[src/rtl/fetch_pc_unit.sv]
// -----------------------------------------------------------------------------
// fetch_pc_unit
//
// Holds the architectural program counter and sequences one instruction at a
// time through fetch -> issue -> execute. The PC is presented to the branch
// control unit continuously. The PC only moves when execute commits an aligned
// PC_next, so the BCU input stays stable while a fetch and an issue are in
// progress. A misaligned commit parks the unit in a terminal fault state until
// the next reset.
//
// Ports
//   clk            system clock, rising-edge active
//   n_reset        asynchronous active-low reset
//   PC             current PC, to the BCU
//   PC_next        next PC from the BCU
//   pc_update      execute done; commit PC_next
//   imem_req       instruction memory request
//   imem_addr      fetch address (always the current PC)
//   imem_ack       memory response valid
//   imem_rdata     fetched instruction word
//   instr          instruction register, to decode
//   instr_PC       PC of the word held in instr
//   instr_valid    instr valid, to decode
//   instr_ready    decode accepts instr
//   misalign_fault sticky flag, set by a misaligned commit
//   instret        retired instruction count, wraps modulo 2^COUNT_W
// -----------------------------------------------------------------------------
module fetch_pc_unit #(
    parameter logic [31:0] RESET_VECTOR = 32'h0000_0000,  // must be word aligned
    parameter int          COUNT_W      = 32
) (
    input  logic               clk,
    input  logic               n_reset,
    output logic [31:0]        PC,
    input  logic [31:0]        PC_next,
    input  logic               pc_update,
    output logic               imem_req,
    output logic [31:0]        imem_addr,
    input  logic               imem_ack,
    input  logic [31:0]        imem_rdata,
    output logic [31:0]        instr,
    output logic [31:0]        instr_PC,
    output logic               instr_valid,
    input  logic               instr_ready,
    output logic               misalign_fault,
    output logic [COUNT_W-1:0] instret
);

    typedef enum logic [1:0] {
        S_FETCH     = 2'd0,
        S_ISSUE     = 2'd1,
        S_WAIT_EXEC = 2'd2,
        S_FAULT     = 2'd3
    } state_t;

    // Fetched word and the PC it was fetched from travel together.
    typedef struct packed {
        logic [31:0] word;
        logic [31:0] pc;
    } ibuf_t;

    state_t              state;
    ibuf_t               ibuf;
    logic [31:0]         pc_q;
    logic [COUNT_W-1:0]  ret_q;
    logic                req_q;
    logic                valid_q;
    logic                fault_q;

    logic                target_aligned;

    assign target_aligned = (PC_next[1:0] == 2'b00);

    // Handshake outputs are registered and written alongside the state
    // transition, so each one already reflects the state being entered.
    // imem_req resets low and rises on the first edge after reset release;
    // the state is FETCH throughout, so an ack in that first cycle is still
    // accepted.
    always_ff @(posedge clk or negedge n_reset) begin
        if (!n_reset) begin
            state   <= S_FETCH;
            pc_q    <= RESET_VECTOR;
            ibuf    <= '0;
            ret_q   <= '0;
            req_q   <= 1'b0;
            valid_q <= 1'b0;
            fault_q <= 1'b0;
        end else begin
            case (state)
                S_FETCH: begin
                    // pc_update is meaningless here; only the ack can act.
                    req_q   <= 1'b1;
                    valid_q <= 1'b0;
                    if (imem_ack) begin
                        ibuf.word <= imem_rdata;
                        ibuf.pc   <= pc_q;
                        req_q     <= 1'b0;
                        valid_q   <= 1'b1;
                        state     <= S_ISSUE;
                    end
                end

                S_ISSUE: begin
                    req_q   <= 1'b0;
                    valid_q <= 1'b1;
                    if (instr_ready) begin
                        valid_q <= 1'b0;
                        state   <= S_WAIT_EXEC;
                    end
                end

                S_WAIT_EXEC: begin
                    req_q   <= 1'b0;
                    valid_q <= 1'b0;
                    if (pc_update) begin
                        if (target_aligned) begin
                            pc_q  <= PC_next;
                            ret_q <= ret_q + 1'b1;
                            req_q <= 1'b1;
                            state <= S_FETCH;
                        end else begin
                            // PC and count stay put so the faulting commit
                            // can be inspected from the last good PC.
                            fault_q <= 1'b1;
                            state   <= S_FAULT;
                        end
                    end
                end

                S_FAULT: begin
                    // Terminal: only reset leaves this state.
                    req_q   <= 1'b0;
                    valid_q <= 1'b0;
                    fault_q <= 1'b1;
                end

                default: begin
                    req_q   <= 1'b0;
                    valid_q <= 1'b0;
                    state   <= S_FAULT;
                end
            endcase
        end
    end

    assign PC             = pc_q;
    assign imem_addr      = pc_q;   // driven in every state, never X
    assign imem_req       = req_q;
    assign instr          = ibuf.word;
    assign instr_PC       = ibuf.pc;
    assign instr_valid    = valid_q;
    assign misalign_fault = fault_q;
    assign instret        = ret_q;

endmodule

[config.mk]
export PLATFORM = asap7
export DESIGN_NAME = fetch_pc_unit
export DESIGN_NICKNAME = d
export VERILOG_FILES = /design/src/rtl/fetch_pc_unit.sv
export SDC_FILE = /design/constraint.sdc
export NUM_CORES = 1
export LEC_CHECK = 0
export BUFFER_PORTS_ARGS = -buffer_cell BUFx3_ASAP7_75t_R
export CAP_MARGIN = 20
export CORE_MARGIN = 2
export CORE_UTILIZATION = 53
export CORNER = TC
export CTS_BUF_LIST = BUFx2_ASAP7_75t_R
export DETAILED_ROUTE_END_ITERATION = 7
export PLACE_DENSITY = 0.83
export SYNTH_ARGS = -nofsm -noshare
export SYNTH_HDL_FRONTEND = slang
export SYNTH_SLANG_ARGS = --single-unit
[constraint.sdc]
# times in ps, capacitances in fF
create_clock -name clk -period 405 [get_ports clk]
set_input_delay 40.5 -clock clk [delete_from_list [all_inputs] [get_ports clk]]
set_output_delay 40.5 -clock clk [all_outputs]
set_load 3 [all_outputs]
* After elaboration in Yosys (flattened, before gate mapping)
Cells that the tools add are included.
** Word-level totals
- Word-level logic and storage cells :: 41
- Output and inout port bits :: 163
- Input port bits :: 69
- Flip-flop bits (word level) :: 133
** Cells by class
- Muxes and demuxes :: 15
- Reduce and logical (&&, ||, !) cells :: 10
- Equality and inequality tests :: 7
- Add/sub/neg operators :: 1
** Operator list (count)
- $add A32 B1 Y32 const B :: 1
- $mux W2 :: 4
- $ne A2 B2 Y1 const B :: 4
- $mux W1 :: 7
- $pmux W1 S3 :: 2
- $pmux W2 S3 :: 1
- $reduce_and A3 Y1 :: 2
- $eq A2 B2 Y1 const B :: 2
- $logic_not A2 Y1 :: 2
- $reduce_and A4 Y1 :: 1
- $reduce_or A2 Y1 :: 2
- $reduce_bool A3 Y1 :: 1
- $eq A2 B1 Y1 const B :: 1
- $pmux W1 S2 :: 1
- $reduce_and A2 Y1 :: 1
- $reduce_bool A2 Y1 :: 1

* Longest topological paths before layout
Gate-level depths: netlist of the first run.
- Depth in word-level cells :: 4
- Depth in mapped cells :: 6
- Depth with buffers taken out :: 5

* Least setup slack after synthesis of the first run
No wires, ideal clock.
- Path kind :: reg2reg
- Start :: register ret_q[9] (netlist: instret[9])
- End :: register ret_q[20] (netlist: instret[20])
- Library setup time :: 28.3 ps
- Data arrival time :: 285.1 ps
- Cell stages (with the launch flop) :: 6
- Required time :: 376.7 ps
- Path slack :: 91.6 ps
- Cell sequence :: DFFASRHQNx1 -> OR4x1 -> OR3x1 -> OR5x2 -> OR5x1 -> XNOR2x1
** On the way
- Word-level cells in the longest chain between the ends :: 1
** Ends and longest elaborated chain
- start, declared :: RTL line 65 : logic [COUNT_W-1:0] ret_q;
- start signal, assigned :: RTL line 118 : ret_q <= ret_q + 1'b1;
- $add A32 B1 Y32 :: RTL line 118
Every way passes these cells.
A chain may end at the register's enable or synchronous reset.

* Final worst setup path of the first run
- Start :: register state[0]
- End :: register ret_q[30] (netlist: instret[30])
** On the way
- Word-level cells in the longest chain between the ends :: 2
** Ends and longest elaborated chain
- start, declared :: RTL line 62 : state_t state;
- start signal, assigned :: RTL line 81 : state <= S_FETCH;
- start signal, assigned :: RTL line 99 : state <= S_ISSUE;
- start signal, assigned :: RTL line 108 : state <= S_WAIT_EXEC;
- $eq A2 B2 Y1 :: RTL line 89 : case (state)
- $reduce_and A3 Y1 (no source line)
Every way passes these cells.

==> summary.txt, run 1 <==
Floorplanning
  • Die Ht: 16.95 µm
  • Total Die Area: 287.3 µm²
  • Count of standard-cell rows: 47
  • Die X-Extent: 16.95 µm
  • Initial Utilization: 54.50%
  • Core box area: 163.1 µm²
  • Number of ports placed on the die boundary: 232

Route
  • Routed via count divided by cell count: 5.967
  • First-pass iteration count of the detailed router: 4
  • Antenna Violating Nets Remaining: 0
  • Via count: 7244
  • DRC marker count from the first detailed-route iteration: 198
  • Routed wire length: 2.397 mm
  • Remaining design rule violation count: 0
  • Wire length per cell after detailed routing: 1.974 µm

Critical path
  • Req. time, crit path: 471 ps
  • Kind of end point of the critical path: flip-flop
  • Crit path largest cell delay: 69 ps
  • Worst reg2reg path startpoint: state[0]
  • Cells on worst reg2reg path: 6
  • Startpoint type of the worst setup path: flip-flop
  • Worst reg2reg path endpoint: instret[30]
  • Cell Chain, Critical Path: INVx1 -> OR5x1 -> BUFx6f -> OR2x2 -> OR5x1 -> XNOR2x2
  • CP max-delay cell: DFFASRHQNx1_ASAP7_75t_R
  • Worst path top cell family by delay: simple AND/OR/NAND/NOR gates
  • Crit Path Class: flip-flop to flip-flop
  • CP Data Arrival Time: 410 ps
  • Maximum fanout encountered on the critical timing path: 38
  • Most frequent cell on the critical path: OR5x1_ASAP7_75t_R
  • Buffering stage count on the worst path with inverters included: 2
  • Worst R2R Setup Slack: 61 ps

Cells and area
  • Area overhead of the layout relative to synthesis: 44.65%
  • Number of nets at the end of the flow: 1176
  • Fraction of layout instances using a drive strength above 1: 50.89%
  • Fin area: 128.6 µm²
  • Antenna diodes: 0

Synthesis
  • Share of the synthesized area in the top cell type: 56.73%
  • Most area-consuming cells after synthesis: DFFASRHQNx1_ASAP7_75t_R 57%, INVx1_ASAP7_75t_R 6.6%, AND2x2_ASAP7_75t_R 6.5%, AO21x1_ASAP7_75t_R 6.1%, XNOR2x2_ASAP7_75t_R 4.7%
  • Count of mapped cells out of synthesis: 611
  • Synthesis warning total: 1
  • #FFs+latches synth: 133
  • Portion of the post-synthesis area used by sequential elements: 56.73%
  • Post-synth top area cell: DFFASRHQNx1_ASAP7_75t_R
  • Netlist area before placement: 88.88 µm²
  • Mapped Avg Cell Area: 0.1455 µm²
  • Unique cell type count in the Yosys netlist: 20

STA
  • Post-route clock skew: 6.898 ps
  • Hold violation total from the final report: 0
  • FMAX: 2.906 GHz
  • Number of pins exceeding their max-slew limit in the final report: 0
  • Post-route fraction of the period consumed by the critical path: 84.97%
  • Final period demand of the worst path: 344.1 ps
  • Transition at the pin with the smallest max-transition slack: 213.1 ps
  • Setup-failing EPs final: 0
  • Unrepaired setup endpoints after global routing: no
  • Slew margin rel.: 33.40%
  • Setup total negative slack: 0 ps

Global route
  • First-pass GRT wire length: 3.488 mm
  • Pin count of the biggest net entering global routing: 88
  • Number of global-route vias before repair: 6543
  • Total routing usage reported by global routing: 9.645%
  • Total grt overflow: 0

Job
  • Max-capacitance violation count: 0

CTS
  • Maximum clock path buffer count: 2
  • Root cell of the clock tree: BUFx2_ASAP7_75t_R
  • H-Tree Depth: 4
  • Clock sink total: 133
  • CTS Buf Count: 17
  • Clock insertion delay at the later pin of the skew report: 83 ps
  • Clock tree from TritonCTS: done
  • Clock-pin slew reported for the worst setup and hold paths after clock tree synthesis: 39 ps

Power
  • Maximum vdd ir drop: 2.030 mV
  • Power density over the cells: 5683 nW/µm²
  • Leakage Power: 112.4 nW

Placement
  • RD Place Congestion: 0.5576
  • Quantity of I/O buffers inserted on ports: 231
  • Post-place instance area: 114.3 µm²
  • Half-perimeter wire length after detailed placement: 1.659 mm

Run status
  • Result of the run: completed

Min path
  • Class of the tightest hold or removal check: input pin to asynchronous set/reset pin
cell families after synthesis:
| group | Yosys count | share of synthesized area, % |
|---|---|---|
| other | 1 | 0.04921 |
| buffers and inverters | 189 | 11.09 |
| AND/OR/NAND/NOR | 158 | 16.09 |
| flip-flops | 133 | 56.73 |
| XOR/XNOR | 31 | 5.676 |
| AO/OA/AOI/OAI | 99 | 10.37 |
state kept, by name, summed over array words and instances (netlist names):
name	flops
misalign_fault	1
instr_PC	32
instret	32
instr	32
state	2
PC	32
imem_req	1
instr_valid	1
synthesized netlist by cell type:
cell / instances
BUFx3_ASAP7_75t_R: 1
BUFx2_ASAP7_75t_R: 53
XNOR2x2_ASAP7_75t_R: 26
OR3x1_ASAP7_75t_R: 20
NAND2x1_ASAP7_75t_R: 34
AND2x2_ASAP7_75t_R: 66
TIEHIx1_ASAP7_75t_R: 1
OR5x1_ASAP7_75t_R: 8
OA21x2_ASAP7_75t_R: 36
AND3x1_ASAP7_75t_R: 2
OR2x2_ASAP7_75t_R: 7
XNOR2x1_ASAP7_75t_R: 5
INVx1_ASAP7_75t_R: 135
NOR2x1_ASAP7_75t_R: 9
AO21x1_ASAP7_75t_R: 62
OAI21x1_ASAP7_75t_R: 1
OR4x1_ASAP7_75t_R: 8
OR4x2_ASAP7_75t_R: 3
DFFASRHQNx1_ASAP7_75t_R: 133
OR5x2_ASAP7_75t_R: 1
area by class of cell:
class	count	area, µm²
Sequential cell	133	50.42
Tie cell	133	5.817
Tap cell	94	2.741
Inverter	135	5.905
Timing Repair Buffer	399	32.78
Multi-Input combinational cell	288	28.56
Fill cell	722	34.53
Clock inverter	15	1.108
Clock buffer	17	1.239
worst max path at each step:
stage	endpoint	from	cells past startpoint	slack, ps
finish	instret[30]	state[0]	6	61
global route	instret[30]	state[0]	6	55
CTS	instret[30]	state[0]	6	63
detailed placement	instret[30]	state[0]	6	71
global placement	instret[30]	state[0]	6	75
floorplan	instret[20]	instret[9]	5	92
layout by cell type, fill, tap and decap left out, types with 2 or more instances in the layout:
master and n:
AND3x1_ASAP7_75t_R 2, OR4x2_ASAP7_75t_R 3, INVx1_ASAP7_75t_R 135, BUFx6f_ASAP7_75t_R 2, BUFx2_ASAP7_75t_R 180, XNOR2x1_ASAP7_75t_R 5
INVx2_ASAP7_75t_R 7, OA21x2_ASAP7_75t_R 36, DFFASRHQNx1_ASAP7_75t_R 133, NOR2x1_ASAP7_75t_R 9, XNOR2x2_ASAP7_75t_R 26, OR3x1_ASAP7_75t_R 20
BUFx3_ASAP7_75t_R 232, INVx4_ASAP7_75t_R 3, INVx3_ASAP7_75t_R 3, AO21x1_ASAP7_75t_R 62, OR5x1_ASAP7_75t_R 8, TIEHIx1_ASAP7_75t_R 133
AND2x2_ASAP7_75t_R 66, OR2x2_ASAP7_75t_R 7, NAND2x1_ASAP7_75t_R 34, OR4x1_ASAP7_75t_R 8
metrics by stage:
step	hold slack [ps]	total power [mW]	worst slack [ps]	util, %	cells
3_3_place_gp	63.73	0.5052	75.48	70.11	1019
4_1_cts	0.04557	0.7254	63.14	76.91	1171
3_5_place_dp	63.92	0.5069	71.37	70.11	1019
2_1_floorplan	19.34	0.4239	91.60	-	743
5_1_grt	-0.8082	0.7577	54.76	78.83	1214
6_report	10.58	0.7306	60.88	78.83	1214
worst register-to-register path, stage delays in order (launching register included):
cell and delay [ps]:
DFFASRHQNx1_ASAP7_75t_R 69, INVx1_ASAP7_75t_R 29, OR5x1_ASAP7_75t_R 67, BUFx6f_ASAP7_75t_R 43, OR2x2_ASAP7_75t_R 38, OR5x1_ASAP7_75t_R 50
XNOR2x2_ASAP7_75t_R 31
metal layers:
| metal | track usage, % | wire length, µm | vias up | share of wire (%) |
|---|---|---|---|---|
| M7 | 0 | 0 | - | 0 |
| M5 | 3.411 | 146 | 2 | 6.1 |
| M1 | - | - | 2677 | - |
| M4 | 5.967 | 361 | 146 | 15 |
| M6 | 0 | 0 | 0 | 0 |
| M3 | 18.69 | 1131 | 618 | 47 |
| M2 | 19.54 | 757 | 3801 | 32 |
what timing repair did:
action / CTS / global route
setup buffers: 0 / 0
endpoints found under the hold margin: 112 / 66
hold buffers: 120 / 43
gates resized for setup: 0 / 0
power by group:
group | total, mW | internal, mW | switching (mW)
combinational | 0.229 | 0.115 | 0.113
clock | 0.203 | 0.0560 | 0.147
sequential | 0.299 | 0.282 | 0.0166
(Power assumes the default switching activity.)
==> run 2: changes to the inputs <==
Clock period 405 ps to 350 ps, I/O delays scaled along.
==> run 2 against run 1 <==
  * Fmax is 4.9% higher
  * Critical path depth decreased by 1
  * Worst setup slack worse by 39 ps
  * Via count increased by 1.9%
  * Clock power rose by 13%
  * Non-clock buffer count rose by 11
  * Total power rose by 16%
  * First-iteration DRC count decreased by 11%
  * Sequential cell count did not move
  * Clock skew up 0.40 ps
==> summary.txt, run 2 (synthesized netlist as in run 1, its figures left out) <==
Global route
  • Total routing usage reported by global routing: 10.55% (+0.91 points)
  • Number of global-route vias before repair: 7049 (+7.7%)
  • First-pass GRT wire length: 3.801 mm (+9.0%)
  • Total grt overflow: 0 (unchanged)
  • Pin count of the biggest net entering global routing: 49 (-44%)

Placement
  • Half-perimeter wire length after detailed placement: 1.787 mm (+7.7%)
  • RD Place Congestion: 0.5660 (+1.5%)
  • Quantity of I/O buffers inserted on ports: 231 (unchanged)

Critical path
  • Crit Path Class: flip-flop to flip-flop
  • Req. time, crit path: 412 ps (-58 ps)
  • Kind of end point of the critical path: flip-flop
  • Startpoint type of the worst setup path: flip-flop
  • Maximum fanout encountered on the critical timing path: 6 (-84%)
  • CP Data Arrival Time: 390 ps (-19 ps)

STA
  • Transition at the pin with the smallest max-transition slack: 221.7 ps (+8.595 ps)
  • FMAX: 3.049 GHz (+4.9%)
  • Hold violation total from the final report: 0 (unchanged)
  • Setup-failing EPs final: 0 (unchanged)
  • Number of pins exceeding their max-slew limit in the final report: 0 (unchanged)
  • Final period demand of the worst path: 328.0 ps (-16.11 ps)
  • Setup total negative slack: 0 ps (unchanged)
  • Unrepaired setup endpoints after global routing: no
  • Post-route fraction of the period consumed by the critical path: 93.72% (+8.7 points)
  • Post-route clock skew: 7.295 ps (+0.3972 ps)
  • Slew margin rel.: 30.71% (-2.7 points)

CTS
  • Count of hold buffers inserted by post-cts repair: 162 (+35%)
  • H-Tree Depth: 4 (unchanged)
  • Maximum clock path buffer count: 2 (unchanged)
  • Post-CTS setup buffer count: 0 (unchanged)
  • Clock-pin slew reported for the worst setup and hold paths after clock tree synthesis: 32 ps (-7 ps)
  • Clock insertion delay at the later pin of the skew report: 83 ps (about the same)
  • PostCTS Resize Cnt: 0 (unchanged)
  • Clock tree from TritonCTS: done
  • Root cell of the clock tree: BUFx2_ASAP7_75t_R
  • CTS Buf Count: 17 (unchanged)
  • Clock sink total: 133 (unchanged)

Route
  • Via count: 7380 (+1.9%)
  • Wire length per cell after detailed routing: 2.048 µm (+3.7%)
  • Routed via count divided by cell count: 6.024 (+0.96%)
  • First-pass iteration count of the detailed router: 4 (unchanged)
  • Remaining design rule violation count: 0 (unchanged)
  • DRC marker count from the first detailed-route iteration: 176 (-11%)
  • Antenna Violating Nets Remaining: 0 (unchanged)
  • Routed wire length: 2.509 mm (+4.7%)

Power
  • Power density over the cells: 6564 nW/µm² (+16%)
  • Cell-internal power: 0.5385 mW (+19%)
  • Sequential group share of total power: 40.7% (-0.2 points)
  • NetSw: 0.3122 mW (+13%)
  • Switching power share of the total: 36.69% (-1.2 points)
  • Pwr Total: 0.8508 mW (+16%)
  • Maximum vdd ir drop: 2.815 mV (+39%)
  • Combinational fraction of design power: 32.3% (+1.0 points)
  • Portion of total power attributed to the clock network: 27.1% (-0.7 points)
  • Leakage Power: 115.4 nW (+2.7%)

Cells and area
  • Antenna diodes: 0 (unchanged)
  • Number of nets at the end of the flow: 1187 (+0.94%)
  • Post-layout util: 79.47% (+0.64 points)
  • Area overhead of the layout relative to synthesis: 45.83%
  • Fraction of layout instances using a drive strength above 1: 51.37% (+0.48 points)
  • Leading cell type in the layout, fill and taps excluded: BUFx3_ASAP7_75t_R
  • Commonest cells after routing, fill and taps aside: 236 x BUFx3_ASAP7_75t_R, 188 x BUFx2_ASAP7_75t_R, 135 x INVx1_ASAP7_75t_R

Floorplanning
  • Initial Utilization: 54.50% (unchanged)
  • Total Die Area: 287.3 µm² (unchanged)
  • Die Ht: 16.95 µm (unchanged)
  • Die X-Extent: 16.95 µm (unchanged)
  • Count of standard-cell rows: 47 (unchanged)
  • Number of ports placed on the die boundary: 232 (unchanged)
  • Core box area: 163.1 µm² (unchanged)

Run status
  • Result of the run: completed

Job
  • Max-capacitance violation count: 0 (unchanged)

Min path
  • Class of the tightest hold or removal check: input pin to flip-flop
run 2: changes by cell type in the layout (fill, tap and decap cells not counted), moves of 3 or more:
cell	previous run	this run
BUFx2_ASAP7_75t_R	180	188
BUFx3_ASAP7_75t_R	232	236
BUFx6f_ASAP7_75t_R	2	7
INVx2_ASAP7_75t_R	7	4
run 2: layout make-up:
| type | instances | area, µm² |
|---|---|---|
| tie | 133 | 5.817 |
| fill | 724 | 33.48 |
| clock inverter | 10 | 0.6998 |
| sequential | 133 | 50.42 |
| clock buffer | 22 | 1.604 |
| timing repair buffer | 410 | 33.87 |
| multi-input combinational | 288 | 28.56 |
| inverter | 135 | 5.905 |
| tap | 94 | 2.741 |
run 2: power groups by stage:
stage / Sequential [mW] / Combinational [mW] / Clock, mW
global placement: 0.355 / 0.230 / 0
CTS: 0.346 / 0.272 / 0.234
finish: 0.346 / 0.275 / 0.230
global route: 0.347 / 0.286 / 0.247
detailed placement: 0.356 / 0.232 / 0
floorplan: 0.354 / 0.137 / 0
run 2: worst paths after layout:
check	startpoint	endpoint	slack [ps]	cells after the start
worst min register to register	PC[10]	instr_PC[10]	62	2
worst max register to register	instret[9]	instret[20]	22	5
worst min-delay path	imem_ack	instr_valid	11	4
worst max-delay path	instret[9]	instret[20]	22	5
max in group asynchronous	n_reset	PC[12]	230	5
min in group asynchronous	n_reset	PC[7]	20	5
run 2: metal layers:
layer  wire, µm  track usage [%]  part of all wire [%]
M2          749            20.68                    30
M3         1230            22.05                    49
M4          392            5.405                    16
M5          136            3.524                   5.4
M6            0                0                     0
M7            0                0                     0
run 2: stage by stage:
| step | hold WS (ps) | area [µm²] | worst slack, ps | instances |
|---|---|---|---|---|
| 4_1_cts | 0.06110 | 129.3 | 22.77 | 1221 |
| 3_5_place_dp | 58.42 | 115.2 | 25.67 | 1027 |
| 6_report | 10.98 | 129.6 | 22.00 | 1225 |
| 3_3_place_gp | 58.27 | 115.2 | 29.85 | 1027 |
| 2_1_floorplan | 13.84 | 94.65 | 36.60 | 743 |
| 5_1_grt | 2.197 | 129.6 | 11.91 | 1225 |
run 2: critical path: stages (launching register included):
cell	delay (ps)
DFFASRHQNx1_ASAP7_75t_R	80
OR4x1_ASAP7_75t_R	49
OR3x1_ASAP7_75t_R	40
OR5x2_ASAP7_75t_R	69
OR5x1_ASAP7_75t_R	56
XNOR2x1_ASAP7_75t_R	15
==> run 3: changes to the inputs <==
Settings changed: CORE_ASPECT_RATIO from default to 0.9.
==> run 3 against run 2 <==
  * Critical path depth stayed put
  * Clock power is 2% lower
  * Non-clock buffer count is 6 lower
  * Largest power group unchanged
  * Sequential cell count stayed put
  * Combinational power hardly changed
  * Clock skew is 0.24 ps lower
  * Register-to-register slack hardly changed
  * Routed wire length is 1.3% lower
  * Die area hardly changed
==> summary.txt, run 3 (synthesized netlist as in run 1, its figures left out) <==
Run status
  • Result of the run: completed

Route
  • First-pass iteration count of the detailed router: 4 (unchanged)
  • Wire length per cell after detailed routing: 2.041 µm (-0.34%)
  • Remaining design rule violation count: 0 (unchanged)
  • Antenna Violating Nets Remaining: 0 (unchanged)
  • Routed wire length: 2.476 mm (-1.3%)
  • Routed via count divided by cell count: 6.075 (+0.84%)
  • Via count: 7369 (-0.15%)
  • DRC marker count from the first detailed-route iteration: 203 (+15%)

Critical path
  • Req. time, crit path: 413 ps (about the same)
  • CP Data Arrival Time: 390 ps (about the same)
  • Kind of end point of the critical path: flip-flop
  • Maximum fanout encountered on the critical timing path: 6 (unchanged)
  • Crit Path Class: flip-flop to flip-flop
  • Worst setup path startpoint: instret[9]
  • Worst reg2reg path startpoint: instret[9]
  • Startpoint type of the worst setup path: flip-flop

CTS
  • Root cell of the clock tree: BUFx2_ASAP7_75t_R
  • CTS Buf Count: 17 (unchanged)
  • Clock tree from TritonCTS: done
  • Count of hold buffers inserted by post-cts repair: 163 (+0.62%)
  • PostCTS Resize Cnt: 0 (unchanged)
  • H-Tree Depth: 4 (unchanged)
  • Clock sink total: 133 (unchanged)
  • Clock insertion delay at the later pin of the skew report: 82 ps (about the same)
  • Post-CTS setup buffer count: 0 (unchanged)
  • Clock-pin slew reported for the worst setup and hold paths after clock tree synthesis: 33 ps (about the same)
  • Maximum clock path buffer count: 2 (unchanged)

Job
  • Max-capacitance violation count: 0 (unchanged)

Floorplanning
  • Total Die Area: 287.4 µm² (about the same)
  • Number of ports placed on the die boundary: 232 (unchanged)
  • Die X-Extent: 17.65 µm (+4.1%)
  • Count of standard-cell rows: 44 (-6.4%)
  • Core box area: 161.0 µm² (-1.3%)
  • Initial Utilization: 55.20% (+0.70 points)
  • Die Ht: 16.29 µm (-3.9%)

Power
  • Leakage Power: 114.1 nW (-1.2%)
  • Pwr Total: 0.8458 mW (-0.59%)
  • Power density over the cells: 6566 nW/µm² (about the same)
  • Maximum vdd ir drop: 2.349 mV (-17%)

Placement
  • Half-perimeter wire length after detailed placement: 1.694 mm (-5.2%)
  • Quantity of I/O buffers inserted on ports: 231 (unchanged)
  • RD Place Congestion: 0.5697 (+0.65%)
  • Placed instance count: 1017 (-0.97%)

STA
  • Slew margin rel.: 25.32% (-5.4 points)
  • Post-route fraction of the period consumed by the critical path: 93.58% (-0.13 points)
  • Final period demand of the worst path: 327.5 ps (-0.4684 ps)
  • Number of pins exceeding their max-slew limit in the final report: 0 (unchanged)
  • Unrepaired setup endpoints after global routing: no
  • Worst hold slack: 10.67 ps (-0.3138 ps)
  • FMAX: 3.053 GHz (+0.14%)
  • Setup-failing EPs final: 0 (unchanged)
  • Setup total negative slack: 0 ps (unchanged)
  • Transition at the pin with the smallest max-transition slack: 239.0 ps (+17.25 ps)
  • Post-route clock skew: 7.056 ps (-0.2394 ps)
  • Hold violation total from the final report: 0 (unchanged)

Global route
  • Pin count of the biggest net entering global routing: 71 (+45%)
  • First-pass GRT wire length: 3.794 mm (-0.18%)
  • Total grt overflow: 0 (unchanged)
  • Number of global-route vias before repair: 7004 (-0.64%)
  • Total routing usage reported by global routing: 10.46% (-0.090 points)

Cells and area
  • Number of nets at the end of the flow: 1181 (-0.51%)
  • Antenna diodes: 0 (unchanged)
  • Area overhead of the layout relative to synthesis: 44.93%
  • Fraction of layout instances using a drive strength above 1: 51.11% (-0.26 points)
  • Leading cell type in the layout, fill and taps excluded: BUFx3_ASAP7_75t_R
  • Post-layout util: 80.00% (+0.52 points)
  • Number of standard cells in the final layout excluding fillers: 1213 (-0.98%)
  • Commonest cells after routing, fill and taps aside: 234 x BUFx3_ASAP7_75t_R, 183 x BUFx2_ASAP7_75t_R, 135 x INVx1_ASAP7_75t_R

Min path
  • Class of the tightest hold or removal check: input pin to asynchronous set/reset pin
run 3: cell count changes in the layout (fill, tap and decap cells not counted):
cell	previous run	this run
BUFx2_ASAP7_75t_R	188	183
INVx4_ASAP7_75t_R	2	1
BUFx3_ASAP7_75t_R	236	234
BUFx6f_ASAP7_75t_R	7	4
BUFx10_ASAP7_75t_R	0	1
INVx2_ASAP7_75t_R	4	8
run 3: layout make-up:
type | instances | area (µm²)
inverter | 135 | 5.905
timing repair buffer | 404 | 33.32
tie | 133 | 5.817
tap | 88 | 2.566
clock buffer | 19 | 1.385
multi-input combinational | 288 | 28.56
fill | 721 | 32.21
sequential | 133 | 50.42
clock inverter | 13 | 0.8456
run 3: per-stage QoR:
stage,setup slack (ps),cell area (µm²)
floorplan,36.60,94.65
global placement,30.56,114.6
detailed placement,27.57,114.6
CTS,23.23,128.7
global route,13.27,128.8
finish,22.47,128.8
run 3: report_power, final:
| group | switching [mW] | total (mW) | internal [mW] |
|---|---|---|---|
| sequential | 0.0192 | 0.346 | 0.327 |
| clock | 0.160 | 0.226 | 0.0655 |
| combinational | 0.134 | 0.274 | 0.140 |
run 3: per-layer routing:
layer  vias up  wire (µm)  track usage (%)
M7           -          0                0
M6           0          0                0
M5           0        124            2.977
M4         137        400            5.786
M3         679       1194            21.04
M2        3868        757            21.44
M1        2685          -                -
run 3: worst paths after layout:
path                                  end  slack [ps]  cells after the start
min                        misalign_fault          11                      4
max in group asynchronous     instret[25]         237                      4
min reg2reg                   instr_PC[6]          62                      2
max reg2reg                   instret[20]          22                      5
min in group clk                 instr[4]          15                      5
max                           instret[20]          22                      5
run 3: critical path: stages, from the launching register on:
cell                     delay [ps]
DFFASRHQNx1_ASAP7_75t_R          79
OR4x1_ASAP7_75t_R                50
OR3x1_ASAP7_75t_R                40
OR5x2_ASAP7_75t_R                69
OR5x1_ASAP7_75t_R                56
XNOR2x1_ASAP7_75t_R              14
